===== config.mk =====
export PLATFORM = asap7
export DESIGN_NAME = act_nz_fetch
export DESIGN_NICKNAME = d
export VERILOG_FILES = /design/src/rtl/act_nz_fetch_pkg.sv /design/src/rtl/act_nz_fifo2.sv /design/src/rtl/act_nz_fetch.sv
export SDC_FILE = /design/constraint.sdc
export NUM_CORES = 1
export LEC_CHECK = 0
export BUFFER_PORTS_ARGS = -buffer_cell BUFx4_ASAP7_75t_R
export CELL_PAD_IN_SITES_DETAIL_PLACEMENT = 0
export CELL_PAD_IN_SITES_GLOBAL_PLACEMENT = 2
export CORE_UTILIZATION = 40
export CORNER = BC
export DETAILED_ROUTE_END_ITERATION = 10
export HOLD_SLACK_MARGIN = 8.0
export PLACE_DENSITY = 0.95
export SLEW_MARGIN = 10
export SYNTH_ARGS = -nofsm -noshare
export SYNTH_HDL_FRONTEND = slang
export SYNTH_HIERARCHICAL = 1
export SYNTH_MINIMUM_KEEP_SIZE = 0
export SYNTH_SLANG_ARGS = --single-unit

===== constraint.sdc =====
# times in ps, capacitances in fF
create_clock -name clk -period 380 [get_ports clk]
set_clock_uncertainty 15 [all_clocks]
set_input_delay 0 -clock clk [delete_from_list [all_inputs] [get_ports clk]]
set_output_delay 0 -clock clk [all_outputs]
set_load 1 [all_outputs]

===== src/rtl/act_nz_fetch_pkg.sv =====
// Shared constants and FSM encoding for the zero-skipping activation fetcher.
package act_nz_fetch_pkg;

  localparam int PE_ACT_NO     = 16;
  localparam int PE_DATA_WIDTH = 16;

  localparam int ACT_NO     = PE_ACT_NO;
  localparam int ADDR_WIDTH = $clog2(ACT_NO);
  localparam int DATA_WIDTH = PE_DATA_WIDTH;

  typedef enum logic [1:0] {
    ST_IDLE = 2'd0,
    ST_RUN  = 2'd1,
    ST_FIN  = 2'd2
  } act_state_e;

endpackage


===== src/rtl/act_nz_fifo2.sv =====
// Two-entry synchronous FIFO; push and pop may coincide, head is always visible.
module act_nz_fifo2 #(
  parameter int W = 8
) (
  input  logic         clk,
  input  logic         rst,
  input  logic         push_i,
  input  logic [W-1:0] push_data_i,
  input  logic         pop_i,
  output logic [W-1:0] head_o,
  output logic [1:0]   count_o
);

  logic [W-1:0] mem_q [2];
  logic         wr_ptr_q;
  logic         rd_ptr_q;
  logic [1:0]   count_q;

  always_ff @(posedge clk) begin
    if (rst) begin
      mem_q[0] <= '0;
      mem_q[1] <= '0;
      wr_ptr_q <= 1'b0;
      rd_ptr_q <= 1'b0;
      count_q  <= 2'd0;
    end else begin
      if (push_i) begin
        mem_q[wr_ptr_q] <= push_data_i;
        wr_ptr_q        <= ~wr_ptr_q;
      end
      if (pop_i) begin
        rd_ptr_q <= ~rd_ptr_q;
      end
      case ({push_i, pop_i})
        2'b10:   count_q <= count_q + 2'd1;
        2'b01:   count_q <= count_q - 2'd1;
        default: count_q <= count_q;
      endcase
    end
  end

  assign head_o  = mem_q[rd_ptr_q];
  assign count_o = count_q;

endmodule


===== src/rtl/act_nz_fetch.sv =====
// Walks the non-zero activations of a snapshotted zero mask in ascending order,
// reads them from the register file and streams {idx, data, last} downstream.
//
// act_valid/act_ready: an entry transfers on a cycle where both are high; while
// act_valid is high and act_ready low, act_idx/act_data/act_last hold stable.
module act_nz_fetch
  import act_nz_fetch_pkg::*;
(
  input  logic                  clk,
  input  logic                  rst,
  input  logic                  start,
  input  logic [ACT_NO-1:0]     in_act_zeros,
  output logic                  in_act_read_en,
  output logic [ADDR_WIDTH-1:0] in_act_read_addr,
  input  logic [DATA_WIDTH-1:0] in_act_read_data,
  output logic                  act_valid,
  input  logic                  act_ready,
  output logic [ADDR_WIDTH-1:0] act_idx,
  output logic [DATA_WIDTH-1:0] act_data,
  output logic                  act_last,
  output logic                  busy,
  output logic                  done,
  output act_state_e            dbg_state
);

  localparam int EW = ADDR_WIDTH + DATA_WIDTH + 1;

  function automatic logic [ADDR_WIDTH-1:0] lowest_set(input logic [ACT_NO-1:0] m);
    logic [ADDR_WIDTH-1:0] r;
    r = '0;
    for (int i = ACT_NO - 1; i >= 0; i--) begin
      if (m[i]) r = ADDR_WIDTH'(i);
    end
    return r;
  endfunction

  act_state_e            state_q, state_d;
  logic [ACT_NO-1:0]     pending_q, pending_d;
  logic                  inflight_q;
  logic [ADDR_WIDTH-1:0] infl_addr_q;
  logic                  infl_last_q;

  logic                  issue;
  logic                  issue_last;
  logic [ADDR_WIDTH-1:0] rd_addr;
  logic                  pop;
  logic [1:0]            fifo_count;
  logic [EW-1:0]         head;
  logic                  head_last;
  logic [2:0]            occ;

  assign pop       = act_valid & act_ready;
  assign head_last = head[0];
  // Entries already committed downstream once this cycle's handshake retires.
  assign occ       = {1'b0, fifo_count} + {2'b00, inflight_q} - {2'b00, pop};

  always_comb begin
    state_d    = state_q;
    pending_d  = pending_q;
    issue      = 1'b0;
    issue_last = 1'b0;
    rd_addr    = '0;
    case (state_q)
      ST_IDLE: begin
        if (start) begin
          pending_d = ~in_act_zeros;
          state_d   = (in_act_zeros != '1) ? ST_RUN : ST_FIN;
        end
      end
      ST_RUN: begin
        if (pending_q != '0 && occ < 3'd2) begin
          issue      = 1'b1;
          rd_addr    = lowest_set(pending_q);
          pending_d  = pending_q & ~(ACT_NO'(1) << rd_addr);
          issue_last = (pending_d == '0);
        end
        if (pop && head_last) begin
          state_d = ST_FIN;
        end
      end
      ST_FIN:  state_d = ST_IDLE;
      default: state_d = ST_IDLE;
    endcase
  end

  always_ff @(posedge clk) begin
    if (rst) begin
      state_q     <= ST_IDLE;
      pending_q   <= '0;
      inflight_q  <= 1'b0;
      infl_addr_q <= '0;
      infl_last_q <= 1'b0;
    end else begin
      state_q    <= state_d;
      pending_q  <= pending_d;
      inflight_q <= issue;
      if (issue) begin
        infl_addr_q <= rd_addr;
        infl_last_q <= issue_last;
      end
    end
  end

  act_nz_fifo2 #(.W(EW)) u_fifo (
    .clk         (clk),
    .rst         (rst),
    .push_i      (inflight_q),
    .push_data_i ({infl_addr_q, in_act_read_data, infl_last_q}),
    .pop_i       (pop),
    .head_o      (head),
    .count_o     (fifo_count)
  );

  assign in_act_read_en   = issue;
  assign in_act_read_addr = rd_addr;
  assign act_valid        = (fifo_count != 2'd0);
  assign act_idx          = head[EW-1 -: ADDR_WIDTH];
  assign act_data         = head[DATA_WIDTH:1];
  assign act_last         = act_valid & head_last;
  assign busy             = (state_q == ST_RUN) || (state_q == ST_FIN);
  assign done             = (state_q == ST_FIN);
  assign dbg_state        = state_q;

endmodule


* After elaboration in Yosys (flattened, before gate mapping)
Memory sizes are Yosys's and may differ from the RTL's. A register that Yosys moved wholly into a read port is not among the register bits.
Cells that the tools add are included.
Widths: inputs -> output; s select.
** Word-level totals
- Register bits :: 28
- RAM bits :: 42
- Bits of input ports :: 36
- Output and inout bits :: 31
- Logic and storage cells :: 84
- Memories :: 1
** Memory list
- u_fifo.mem_q :: words 2, width 21, rd ports 1, clocked after memory_dff 1, wr ports 2, line act_nz_fifo2.sv:14 : logic [W-1:0] mem_q [2];
** Cells by class
- Add/subtract/negate cells :: 4
- $lt $le $gt $ge :: 1
- Equal/unequal tests :: 8
- Shifts and indexed selects :: 1
- Multiplexer cells :: 42
- Bitwise operators :: 7
- Reduce and logical (&&, ||, !) cells :: 12
** Operator list (number)
- $mux 4 :: 20
- $mux 16 :: 2
- $not 16->16 :: 2
- $pmux 16 s2 :: 1
- $mux 21 :: 1
- $reduce_or 21->1 :: 1
- $and 16x16->16 :: 1
- $logic_not 16->1 :: 1
- $ne 16x16->1 const B :: 1
- $reduce_bool 16->1 :: 1
- $shl 1x4->16 const A :: 1
- $mux 1 :: 13
- $pmux 2 s2 :: 2
- $mux 2 :: 3
- $ne 2x2->1 const B :: 3
- $reduce_bool 2->1 :: 3
- $eq 2x1->1 const B :: 2
- $eq 2x2->1 const B :: 2
- $add 2x1->3 :: 1
- $lt 3x2->1 const B :: 1
- $reduce_and 3->1 :: 1
- $sub 3x1->3 :: 1
- $add 2x1->2 const B :: 1
- $and 1x1->1 :: 2
- other kinds (6) :: 8

* Depth between registers and ports, before layout
Gate-level depths: netlist of the first run.
- Depth after elaboration :: 24
- Gate-level depth with buffers :: 10

* By module
Netlist of the first run, hierarchy kept.
** Modules (own cells, without submodules)
- act_nz_fifo2 :: instances 1, cells each 237, area an instance 31.012 µm²
- act_nz_fetch :: instances 1, cells each 225, area an instance 25.880 µm²

* Worst setup path after synthesis of the first run
OpenSTA, ideal clock, no wires.
- Path type :: reg-to-reg
- Start point :: register pending_q[1]
- End point :: register infl_last_q
- Arrival time :: 219.4 ps
- Data required time :: 349.9 ps
- Setup slack :: 130.5 ps
- Cell stages (with the launch flop) :: 10
- Path through :: DFFHQNx1 AND4x1 AND3x1 AO21x1 BUFx3 OA211x2 AO21x1 AO32x1 AND5x1 AO21x1
** On the way
- Cells in the longest elaborated chain, start to end :: 10
- Elaborated cells on any way between the ends :: 14
- Classes of those cells :: shift: 1; mux: 8; bitwise: 2; reduce/logical: 3
** RTL lines
- start, declared :: line act_nz_fetch.sv:38 : logic [ACT_NO-1:0] pending_q, pending_d;
- start signal, assigned :: line act_nz_fetch.sv:95 : pending_q <= pending_d;
- $mux 4 (2 in a row) :: line act_nz_fetch.sv:32 : if (m[i]) r = ADDR_WIDTH'(i);
- $mux 4 :: line act_nz_fetch.sv:71 : if (pending_q != '0 && occ < 3'd2) begin
- $mux 4 :: line act_nz_fetch.sv:63 : case (state_q)
- $shl 1x4->16 :: line act_nz_fetch.sv:74 : pending_d = pending_q & ~(ACT_NO'(1) << rd_addr);
- $not 16->16 :: line act_nz_fetch.sv:74
- $and 16x16->16 :: line act_nz_fetch.sv:74
- $logic_not 16->1 :: line act_nz_fetch.sv:75 : issue_last = (pending_d == '0);
- $mux 1 :: line act_nz_fetch.sv:71
- $mux 1 :: line act_nz_fetch.sv:63
- end signal, assigned :: line act_nz_fetch.sv:99 : infl_last_q <= issue_last;
- end, declared :: line act_nz_fetch.sv:41 : logic infl_last_q;
Several ways; a longest one is shown, not always the timed one. The select of a mux whose other input is x is not followed.
A chain may end at the register's enable or synchronous reset.

* Worst setup path after layout of the first run
- Start point :: register state_q[0], in the netlist dbg_state[0]
- End point :: register pending_q[3]
** On the way
- Cells in the longest elaborated chain, start to end :: 3
- Elaborated cells on any way between the ends :: 7
- Classes of those cells :: eq/ne: 3; mux: 1; reduce/logical: 3
** RTL lines
- start, declared :: line act_nz_fetch.sv:37 : act_state_e state_q, state_d;
- start signal, assigned :: line act_nz_fetch.sv:94 : state_q <= state_d;
- $eq 2x1->1 / $logic_not 2->1 (equally long branches) :: line act_nz_fetch.sv:63
- $ne 2x2->1 (no source line) / $reduce_bool 2->1 (equally long branches)
- $reduce_and 3->1 (no source line)
Several ways; a longest one is shown, not always the timed one.

==> results of run 1 <==
-- cell usage after synthesis (all sizes together) --
cell / number / area, sq um
AND3: 15 / 1.31
OA21: 41 / 4.18
AOI21: 5 / 0.583
AOI211: 4 / 0.700
NOR2: 16 / 1.40
OAI21: 4 / 0.467
AO32: 2 / 0.233
XNOR2: 3 / 0.481
NOR3: 1 / 0.160
AO21: 59 / 5.19
AO31: 1 / 0.233
OR3: 7 / 0.671
OA31: 1 / 0.219
NAND2: 55 / 4.93
AO22: 1 / 0.131
OAI22: 2 / 0.292
OA211: 47 / 5.48
AND2: 20 / 1.75
INV: 49 / 2.16
OR4: 1 / 0.117
AND4: 11 / 1.18
AND5: 3 / 0.350
DFFHQN: 71 / 20.7
AO221: 1 / 0.146
BUF: 31 / 2.71
AO211: 1 / 0.233
OR2: 10 / 0.875
-- critical path, delay by kind of cell (launching register included) --
family / cells / cell delay [ps]
buf+inv: 4 / 59
compound gates: 4 / 83
flops: 1 / 48
simple gates: 2 / 82
-- cell families after synthesis --
group,share of synthesized area
AND/OR/NAND/NOR,0.224
AO/OA/AOI/OAI,0.318
buffers and inverters,0.0856
flip-flops,0.364
XOR/XNOR,0.00846
-- metrics by stage --
step           hold slack, ps  setup slack (ps)  power, mW
4_1_cts                 -38.3              86.9       1.13
3_5_place_dp             10.7               115      0.793
5_1_grt                  8.20              70.2       1.17
6_report                 8.72              80.4       1.14
3_3_place_gp             10.8               116      0.792
2_1_floorplan           -7.99               130      0.687
-- worst max path at each step --
stage                       from           end  slack [ps]  depth (start not counted)
finish              dbg_state[0]  pending_q[3]          80                         10
floorplan           pending_q[1]   infl_last_q         130                          9
detailed placement  pending_q[1]   infl_last_q         115                          8
global route        dbg_state[0]  pending_q[3]          70                         10
CTS                 dbg_state[0]  pending_q[3]          87                         10
global placement    pending_q[1]   infl_last_q         116                          8
-- power by group through the flow --
stage / combinational, mW / sequential (mW) / clock [mW]
6_report: 0.479 / 0.352 / 0.307
5_1_grt: 0.499 / 0.353 / 0.319
3_3_place_gp: 0.429 / 0.362 / 0
2_1_floorplan: 0.330 / 0.357 / 0
4_1_cts: 0.467 / 0.352 / 0.310
3_5_place_dp: 0.431 / 0.362 / 0
-- flip-flops by register name, indices dropped and copies added (netlist names), named ones only --
signal	flops
u_fifo/wr_ptr_q	1
infl_last_q	1
inflight_q	1
pending_q	16
u_fifo/count_o	2
u_fifo/rd_ptr_q	1
u_fifo/mem_q	42
infl_addr_q	4
dbg_state	2
-- routing by layer --
metal  global-route usage  wire length, um  vias to the layer above
M7                      0                0                        -
M6                      0                0                        0
M5                 0.0259               34                        0
M4                 0.0277              117                       38
M3                  0.160              656                      288
M2                  0.188              516                     2603
M1                      -                -                     2016
-- cell usage in the layout, fill, tap and decap left out, types with 5 or more instances in the layout --
cell	n
BUFx2	163
NAND2x1	53
OR2x2	10
OR3x1	5
DFFHQNx1	71
OA21x2	41
AND2x2	20
BUFx4	75
AO21x1	57
NOR2x1	16
INVx1	48
AND3x1	15
AOI21x1	5
AND4x1	7
OA211x2	47
-- final cells by class --
class	instances	area [sq um]
fillers	695	59.7
multi-input cells	311	31.3
flip-flops and latches	71	20.7
repair buffers	230	18.7
clock buffers	14	2.74
well taps	86	2.51
inverters	49	2.16
clock inverters	1	0.0729
==> flow_summary.json, run 1 <==
{
  "die_y_um": 13.9,
  "post-route-cell-area_sq_um": 78.2,
  "syn-cell-area_sq_um": 56.9,
  "arrival_ps": 326,
  "combPwrFrac": 0.421,
  "min_path_type": "in -> reg",
  "place_area_sq_um": 63.6,
  "wl_um": 1330,
  "grt_first_pass_wirelength_um": 2090,
  "switchingPower_uw": 333,
  "placed_cells": 585,
  "yosysWarnings": 33,
  "start_util": 0.412,
  "overflow": 0,
  "min_to": "pending_q[10]",
  "cts_buffers": 9,
  "synthCells": 462,
  "holdPathStages": 7,
  "grt_usage": 0.0823,
  "status": "finished, final reports clean",
  "nNetsFinal": 708,
  "drive_gt1_frac": 0.564,
  "setup_violations": 0,
  "required_ps": 407,
  "worstMarginPinSlew_ps": 198,
  "clk_latency_ps": 47,
  "reg2reg_slack_ps": 80,
  "final_cells": 762,
  "drc": 0,
  "cts_tree": "done",
  "synth_nets": 498,
  "critPathLaunchType": "flop",
  "fp-row-count": 43,
  "vdd_drop_max_v": 0.00496,
  "relSlewSlack": 0.382,
  "postCtsHoldBufs": 121,
  "portBuffers": 66,
  "pwr-share-clk": 0.270,
  "fin_util": 0.567,
  "cap_violations": 0,
  "switching_share": 0.292,
  "core_area_sq_um": 138,
  "clk_pin_slew_worst_paths_ps": 18,
  "avgSynthCellArea_sq_um": 0.123,
  "num_antenna_cells": 0,
  "p_leak_nw": 51.7,
  "grt_max_degree": 49,
  "grt_pass1_vias": 4442,
  "routed_via_density": 6.49,
  "clockBufferDepth": 2,
  "yosysSeqAreaShare": 0.364,
  "postRouteAntennaNets": 0,
  "slowest_delay_ps": 48,
  "die_w_um": 13.9,
  "path_cells": "INVx2 > NAND2x1 > NOR2x1 > AO21x2 > OA21x2 > BUFx2 > OA21x2 > BUFx2 > AOI211x1 > BUFx2",
  "period_needed_ps": 300,
  "finalWeightedCongestion": 0.559,
  "crit_path_frequent_cell": "BUFx2",
  "fmax_mhz": 3340,
  "area_delta_synth_final_pct": 37.5,
  "hold_violations": 0,
  "fin_setup_tns_ps": 0,
  "rr_startpoint": "dbg_state[0]",
  "hpwl_um": 830,
  "cp_slowest_cell": "DFFHQNx1",
  "reg2reg_depth": 10,
  "ys_ff_latch": 71,
  "cp_max_fo": 17,
  "dieArea_sq_um": 194,
  "rsz0062_at_grt": "no",
  "cts.sink_count": 71,
  "power_density_nw_per_um2": 14500,
  "r2r_end": "pending_q[3]",
  "cts_max_level": 3,
  "p_int_uw": 805,
  "critical_path.endpoint_type": "flop",
  "min_from": "in_act_zeros[10]",
  "cts.repair.resized": 0,
  "drv_slew": 0,
  "postCtsSetupBuffers": 0,
  "drt-initial-drc-count": 142,
  "path_class": "reg -> reg",
  "cts-root-buf": "BUFx4",
  "via_count": 4945,
  "p_seq_frac": 0.309,
  "layout_worst_path_cycle_share": 0.788,
  "firstDrtPassIters": 3,
  "pin_count": 67,
  "yosysUniqueCellTypes": 35,
  "wl_per_cell_um": 1.74
}
Power figures use the tool's default switching activity.
==> run 2, diff against run 1 <==
CORE_UTILIZATION = 33   (was 40)
PLACE_DENSITY = 0.87   (was 0.95)
clock period = 250 ps   (was 380 ps; I/O delays follow)
==> run 2 against run 1 <==
- combinational power up 65%
- final cell count up 7.6%
- core utilization down 7.7 points
==> flow_summary.json, run 2 (synthesis gave the netlist of run 1 again) <==
{
  "arrival_ps": 275,
  "hold_violations": 0,
  "num_antenna_cells": 0,
  "m2_usage": 0.158,
  "grtUsagem3": 0.163,
  "required_ps": 276,
  "final_common_cell": "BUFx2",
  "rsz0062_at_grt": "yes",
  "power_density_nw_per_um2": 21400,
  "drc": 0,
  "path_class": "reg -> reg",
  "cts_tree": "done",
  "setup_violations": 0,
  "p_leak_nw": 57.0,
  "wl_per_cell_um": 1.79,
  "finalPower_mw": 1.78,
  "cp_max_fo": 7,
  "critical_path.endpoint_type": "flop",
  "vdd_drop_max_v": 0.00560,
  "cts_max_level": 3,
  "fmax_mhz": 4010,
  "portBuffers": 66,
  "dieArea_sq_um": 229,
  "drive_gt1_frac": 0.601,
  "clk_pin_slew_worst_paths_ps": 19,
  "core_area_sq_um": 169,
  "postRouteAntennaNets": 0,
  "reg.largest.list": "u_fifo/mem_q x42, pending_q x16, infl_addr_q x4",
  "fp-row-count": 48,
  "drv_slew": 0,
  "fill_cells": 835,
  "relSlewSlack": 0.713,
  "grt_usage": 0.0757,
  "grt_first_pass_wirelength_um": 2250,
  "finalWeightedCongestion": 0.548,
  "pin_count": 67,
  "hpwl_um": 929,
  "overflow": 0,
  "nNetsFinal": 755,
  "placed_cells": 620,
  "worstMarginPinSlew_ps": 91.7,
  "grt_max_degree": 41,
  "period_needed_ps": 249,
  "die_w_um": 15.1,
  "final_cells": 820,
  "grt_pass1_vias": 4913,
  "via_count": 5258,
  "clk_latency_ps": 49,
  "start_util": 0.336,
  "area_delta_synth_final_pct": 46.0,
  "cts-root-buf": "BUFx4",
  "busiest_layer": "M3",
  "critPathLaunchType": "flop",
  "wl_um": 1470,
  "cap_violations": 0,
  "status": "finished, final reports clean",
  "min_path_type": "in -> reg",
  "die_y_um": 15.1,
  "mostFrequentLayoutCells": "BUFx2, BUFx4, DFFHQNx1, AO21x1, NAND2x1",
  "use_m4": 0.0227,
  "cts_buffers": 9,
  "layout_worst_path_cycle_share": 0.998,
  "routed_via_density": 6.41,
  "clockBufferDepth": 2,
  "drt-initial-drc-count": 135,
  "largest_register_ff_count": 42,
  "firstDrtPassIters": 4,
  "cts.sink_count": 71,
  "top_register": "u_fifo/mem_q",
  "reg2reg_slack_ps": 0.6
}
==> run 2: path summary, 6_finish.rpt <==
check                                          from                  to  depth (start not counted)
worst max-delay path                   pending_q[0]         infl_last_q                         10
worst min-delay path            in_act_read_data[8]  u_fifo/mem_q[0][9]                          6
worst min register to register       infl_addr_q[1]      infl_addr_q[1]                          2
worst max register to register         pending_q[0]         infl_last_q                         10
==> run 2: power by group <==
group,switching [mW],total [mW],internal [mW]
Sequential,0.0337,0.527,0.494
Clock,0.175,0.463,0.288
Combinational,0.327,0.790,0.463
==> run 2: worst max-delay path, stage by stage, from the launching register on <==
cell      delay [ps]
DFFHQNx1          41
BUFx3             19
AND4x1            14
AO32x1            22
AO21x2            25
BUFx3             16
NOR3x1            11
AO21x1            18
AND4x1            21
AND5x1            26
AO21x1            13
==> run 2: final cells by class <==
type	count	area [sq um]	area share
multi-input cells	311	31.5	0.379
repair buffers	277	23.0	0.277
flip-flops and latches	71	20.8	0.250
well taps	96	2.80	0.0337
clock buffers	14	2.58	0.0311
inverters	49	2.16	0.0260
clock inverters	2	0.219	0.00263
==> run 2: layer usage <==
metal / wire length (um) / part of all wire
M7: 0 / 0
M6: 0 / 0
M5: 55 / 0.037
M4: 117 / 0.080
M3: 762 / 0.52
M2: 533 / 0.36
==> run 2: what timing repair did <==
item,in CTS,in global routing
setup buffers,16,4
hold buffers,134,33
resized for setup,5,4
endpoints found under the setup margin,4,9
endpoints found under the hold margin,61,25
pin swaps,5,8
==> run 2: stage by stage <==
| step | setup TNS, ps | setup WS (ps) | instance area [sq um] | utilization | hold WS [ps] |
|---|---|---|---|---|---|
| after global placement | -0.706 | -0.706 | 66.3 | 0.391 | 11.0 |
| after global routing | -7.88 | -3.23 | 83.0 | 0.490 | 8.40 |
| after CTS | 0 | 0.200 | 80.2 | 0.474 | -40.2 |
| after floorplan | 0 | 0.492 | 56.9 | - | -7.99 |
| final | 0 | 0.599 | 83.0 | 0.490 | 9.83 |
| after detailed placement | -2.95 | -2.95 | 66.3 | 0.391 | 11.1 |
==> run 3, diff against run 2 <==
CELL_PAD_IN_SITES_DETAIL_PLACEMENT = default   (was 0)
CELL_PAD_IN_SITES_GLOBAL_PLACEMENT = default   (was 2)
CORE_MARGIN = 0.5   (was default)
CORE_UTILIZATION = 40   (was 33)
PLACE_DENSITY = 0.73   (was 0.87)
==> run 3 against run 2 <==
- die area fell by 27%
- setup slack better by 3.3 ps
- sequential share of layout area up 0.68 points
- core utilization grew 8.2 points
- sequential cell count stayed put
- final cell count is 3.2% lower
- largest power group unchanged
==> flow_summary.json, run 3 (synthesis gave the netlist of run 1 again) <==
{
  "status": "finished, final reports clean",
  "cts_max_level": 3,
  "final_common_cell": "BUFx2",
  "cts.sink_count": 71,
  "rr_startpoint": "pending_q[1]",
  "cts_buffers": 9,
  "clk_latency_ps": 47,
  "path_cells": "BUFx3 > AND4x2 > NAND2x2 > OR4x2 > BUFx3 > AND3x1 > BUFx4",
  "hold_ws_ps": 5.98,
  "path_class": "reg -> out",
  "place_area_sq_um": 66.4,
  "die_y_um": 12.9,
  "vdd_drop_max_v": 0.00546,
  "postRouteAntennaNets": 0,
  "layout_worst_path_cycle_share": 0.984,
  "finalPower_mw": 1.71,
  "min_to": "pending_q[8]",
  "combPwrFrac": 0.441,
  "routed_via_density": 6.39,
  "die_w_um": 12.9,
  "switching_share": 0.301,
  "start_util": 0.403,
  "p_leak_nw": 54.7,
  "pin_count": 67,
  "arrival_ps": 231,
  "drv_slew": 0,
  "cts_tree": "done",
  "grt_usage": 0.0999,
  "fin_setup_tns_ps": 0,
  "required_ps": 235,
  "hold_violations": 0,
  "pwr-share-clk": 0.247,
  "portBuffers": 66,
  "drc": 0,
  "p_seq_frac": 0.312,
  "r2r_end": "pending_q[9]",
  "min_path_type": "in -> reg",
  "drt-initial-drc-count": 117,
  "grt_max_degree": 30,
  "fmax_mhz": 4060,
  "wl_um": 1350,
  "fp-row-count": 44,
  "period_needed_ps": 246,
  "grt_first_pass_wirelength_um": 2150,
  "min_from": "rst",
  "area_delta_synth_final_pct": 41.9,
  "cts-root-buf": "BUFx4",
  "dieArea_sq_um": 167,
  "drive_gt1_frac": 0.586,
  "critPathLaunchType": "flop",
  "cap_violations": 0,
  "power_density_nw_per_um2": 21100,
  "cp_slowest_cell": "DFFHQNx1",
  "reg.largest.list": "u_fifo/mem_q x42, pending_q x16, infl_addr_q x4",
  "hpwl_um": 857,
  "reg2reg_depth": 7,
  "grt_pass1_vias": 4926,
  "relSlewSlack": 0.726,
  "critPathLaunch": "pending_q[1]",
  "rsz0062_at_grt": "yes",
  "top_register": "u_fifo/mem_q",
  "holdPathStages": 5,
  "switchingPower_uw": 514,
  "mostFrequentLayoutCells": "BUFx2, BUFx4, DFFHQNx1, AO21x1, NAND2x1",
  "cp_max_fo": 4,
  "wl_per_cell_um": 1.70,
  "overflow": 0,
  "worstMarginPinSlew_ps": 87.8,
  "largest_register_ff_count": 42,
  "clk_pin_slew_worst_paths_ps": 18,
  "via_count": 5075,
  "slowest_delay_ps": 45,
  "finalWeightedCongestion": 0.562,
  "post-route-cell-area_sq_um": 80.7,
  "core_area_sq_um": 141,
  "reg2reg_slack_ps": 6,
  "nNetsFinal": 738,
  "clockBufferDepth": 2,
  "crit_path_frequent_cell": "BUFx3",
  "firstDrtPassIters": 4,
  "critical_path.endpoint_type": "output pin",
  "setup_violations": 0,
  "p_int_mw": 1.19,
  "num_antenna_cells": 0
}
run 3: final cells by class:
cell class,instances,area [sq um]
Multi-Input combinational cell,311,31.3
Tap cell,88,2.57
Timing Repair Buffer,260,21.5
Inverter,49,2.16
Clock inverter,1,0.117
Clock buffer,14,2.38
Fill cell,668,60.4
Sequential cell,71,20.7
run 3: how the worst max path moves through the flow:
stage | end | slack (ps) | cells past startpoint
after floorplan | infl_last_q | 0.5 | 9
after global placement | infl_last_q | 5 | 8
after detailed placement | infl_last_q | 1 | 8
after CTS | in_act_read_addr[2] | 2 | 6
after global routing | in_act_read_addr[2] | -4 | 7
final | in_act_read_addr[2] | 4 | 7
run 3: metal layers:
metal,vias to the layer above,global-route usage,routed length (um)
M1,2076,-,-
M2,2696,0.211,489
M3,266,0.219,727
M4,37,0.0204,107
M5,0,0.0286,28
M6,0,0,0
M7,-,0,0
run 3: timing repair:
action                     4_1_cts  5_1_grt
hold endpoints to repair        61       17
pin swaps                        2        0
setup endpoints to repair        2        7
setup buffers                    0        2
resized for setup                1        4
hold buffers                   128       32
run 3: worst max-delay path, delay by kind of cell, from the launching register on:
kind / cells / cell delay (ps)
buffers and inverters: 3 / 53
flip-flops: 1 / 45
AND/OR/NAND/NOR: 4 / 85
run 3: metrics by stage:
step / util / cells / setup WS (ps)
3_3_place_gp: 0.471 / 618 / 4.94
5_1_grt: 0.572 / 794 / -3.73
3_5_place_dp: 0.471 / 618 / 1.50
4_1_cts: 0.554 / 760 / 2.19
6_report: 0.572 / 794 / 3.94
2_1_floorplan: - / 462 / 0.492
run 3: power by group through the flow:
| stage | clock network (mW) | registers (mW) | logic, mW |
|---|---|---|---|
| 2_1_floorplan | 0 | 0.542 | 0.502 |
| 3_3_place_gp | 0 | 0.546 | 0.680 |
| 3_5_place_dp | 0 | 0.547 | 0.686 |
| 4_1_cts | 0.426 | 0.532 | 0.736 |
| 5_1_grt | 0.439 | 0.534 | 0.782 |
| 6_report | 0.422 | 0.532 | 0.753 |
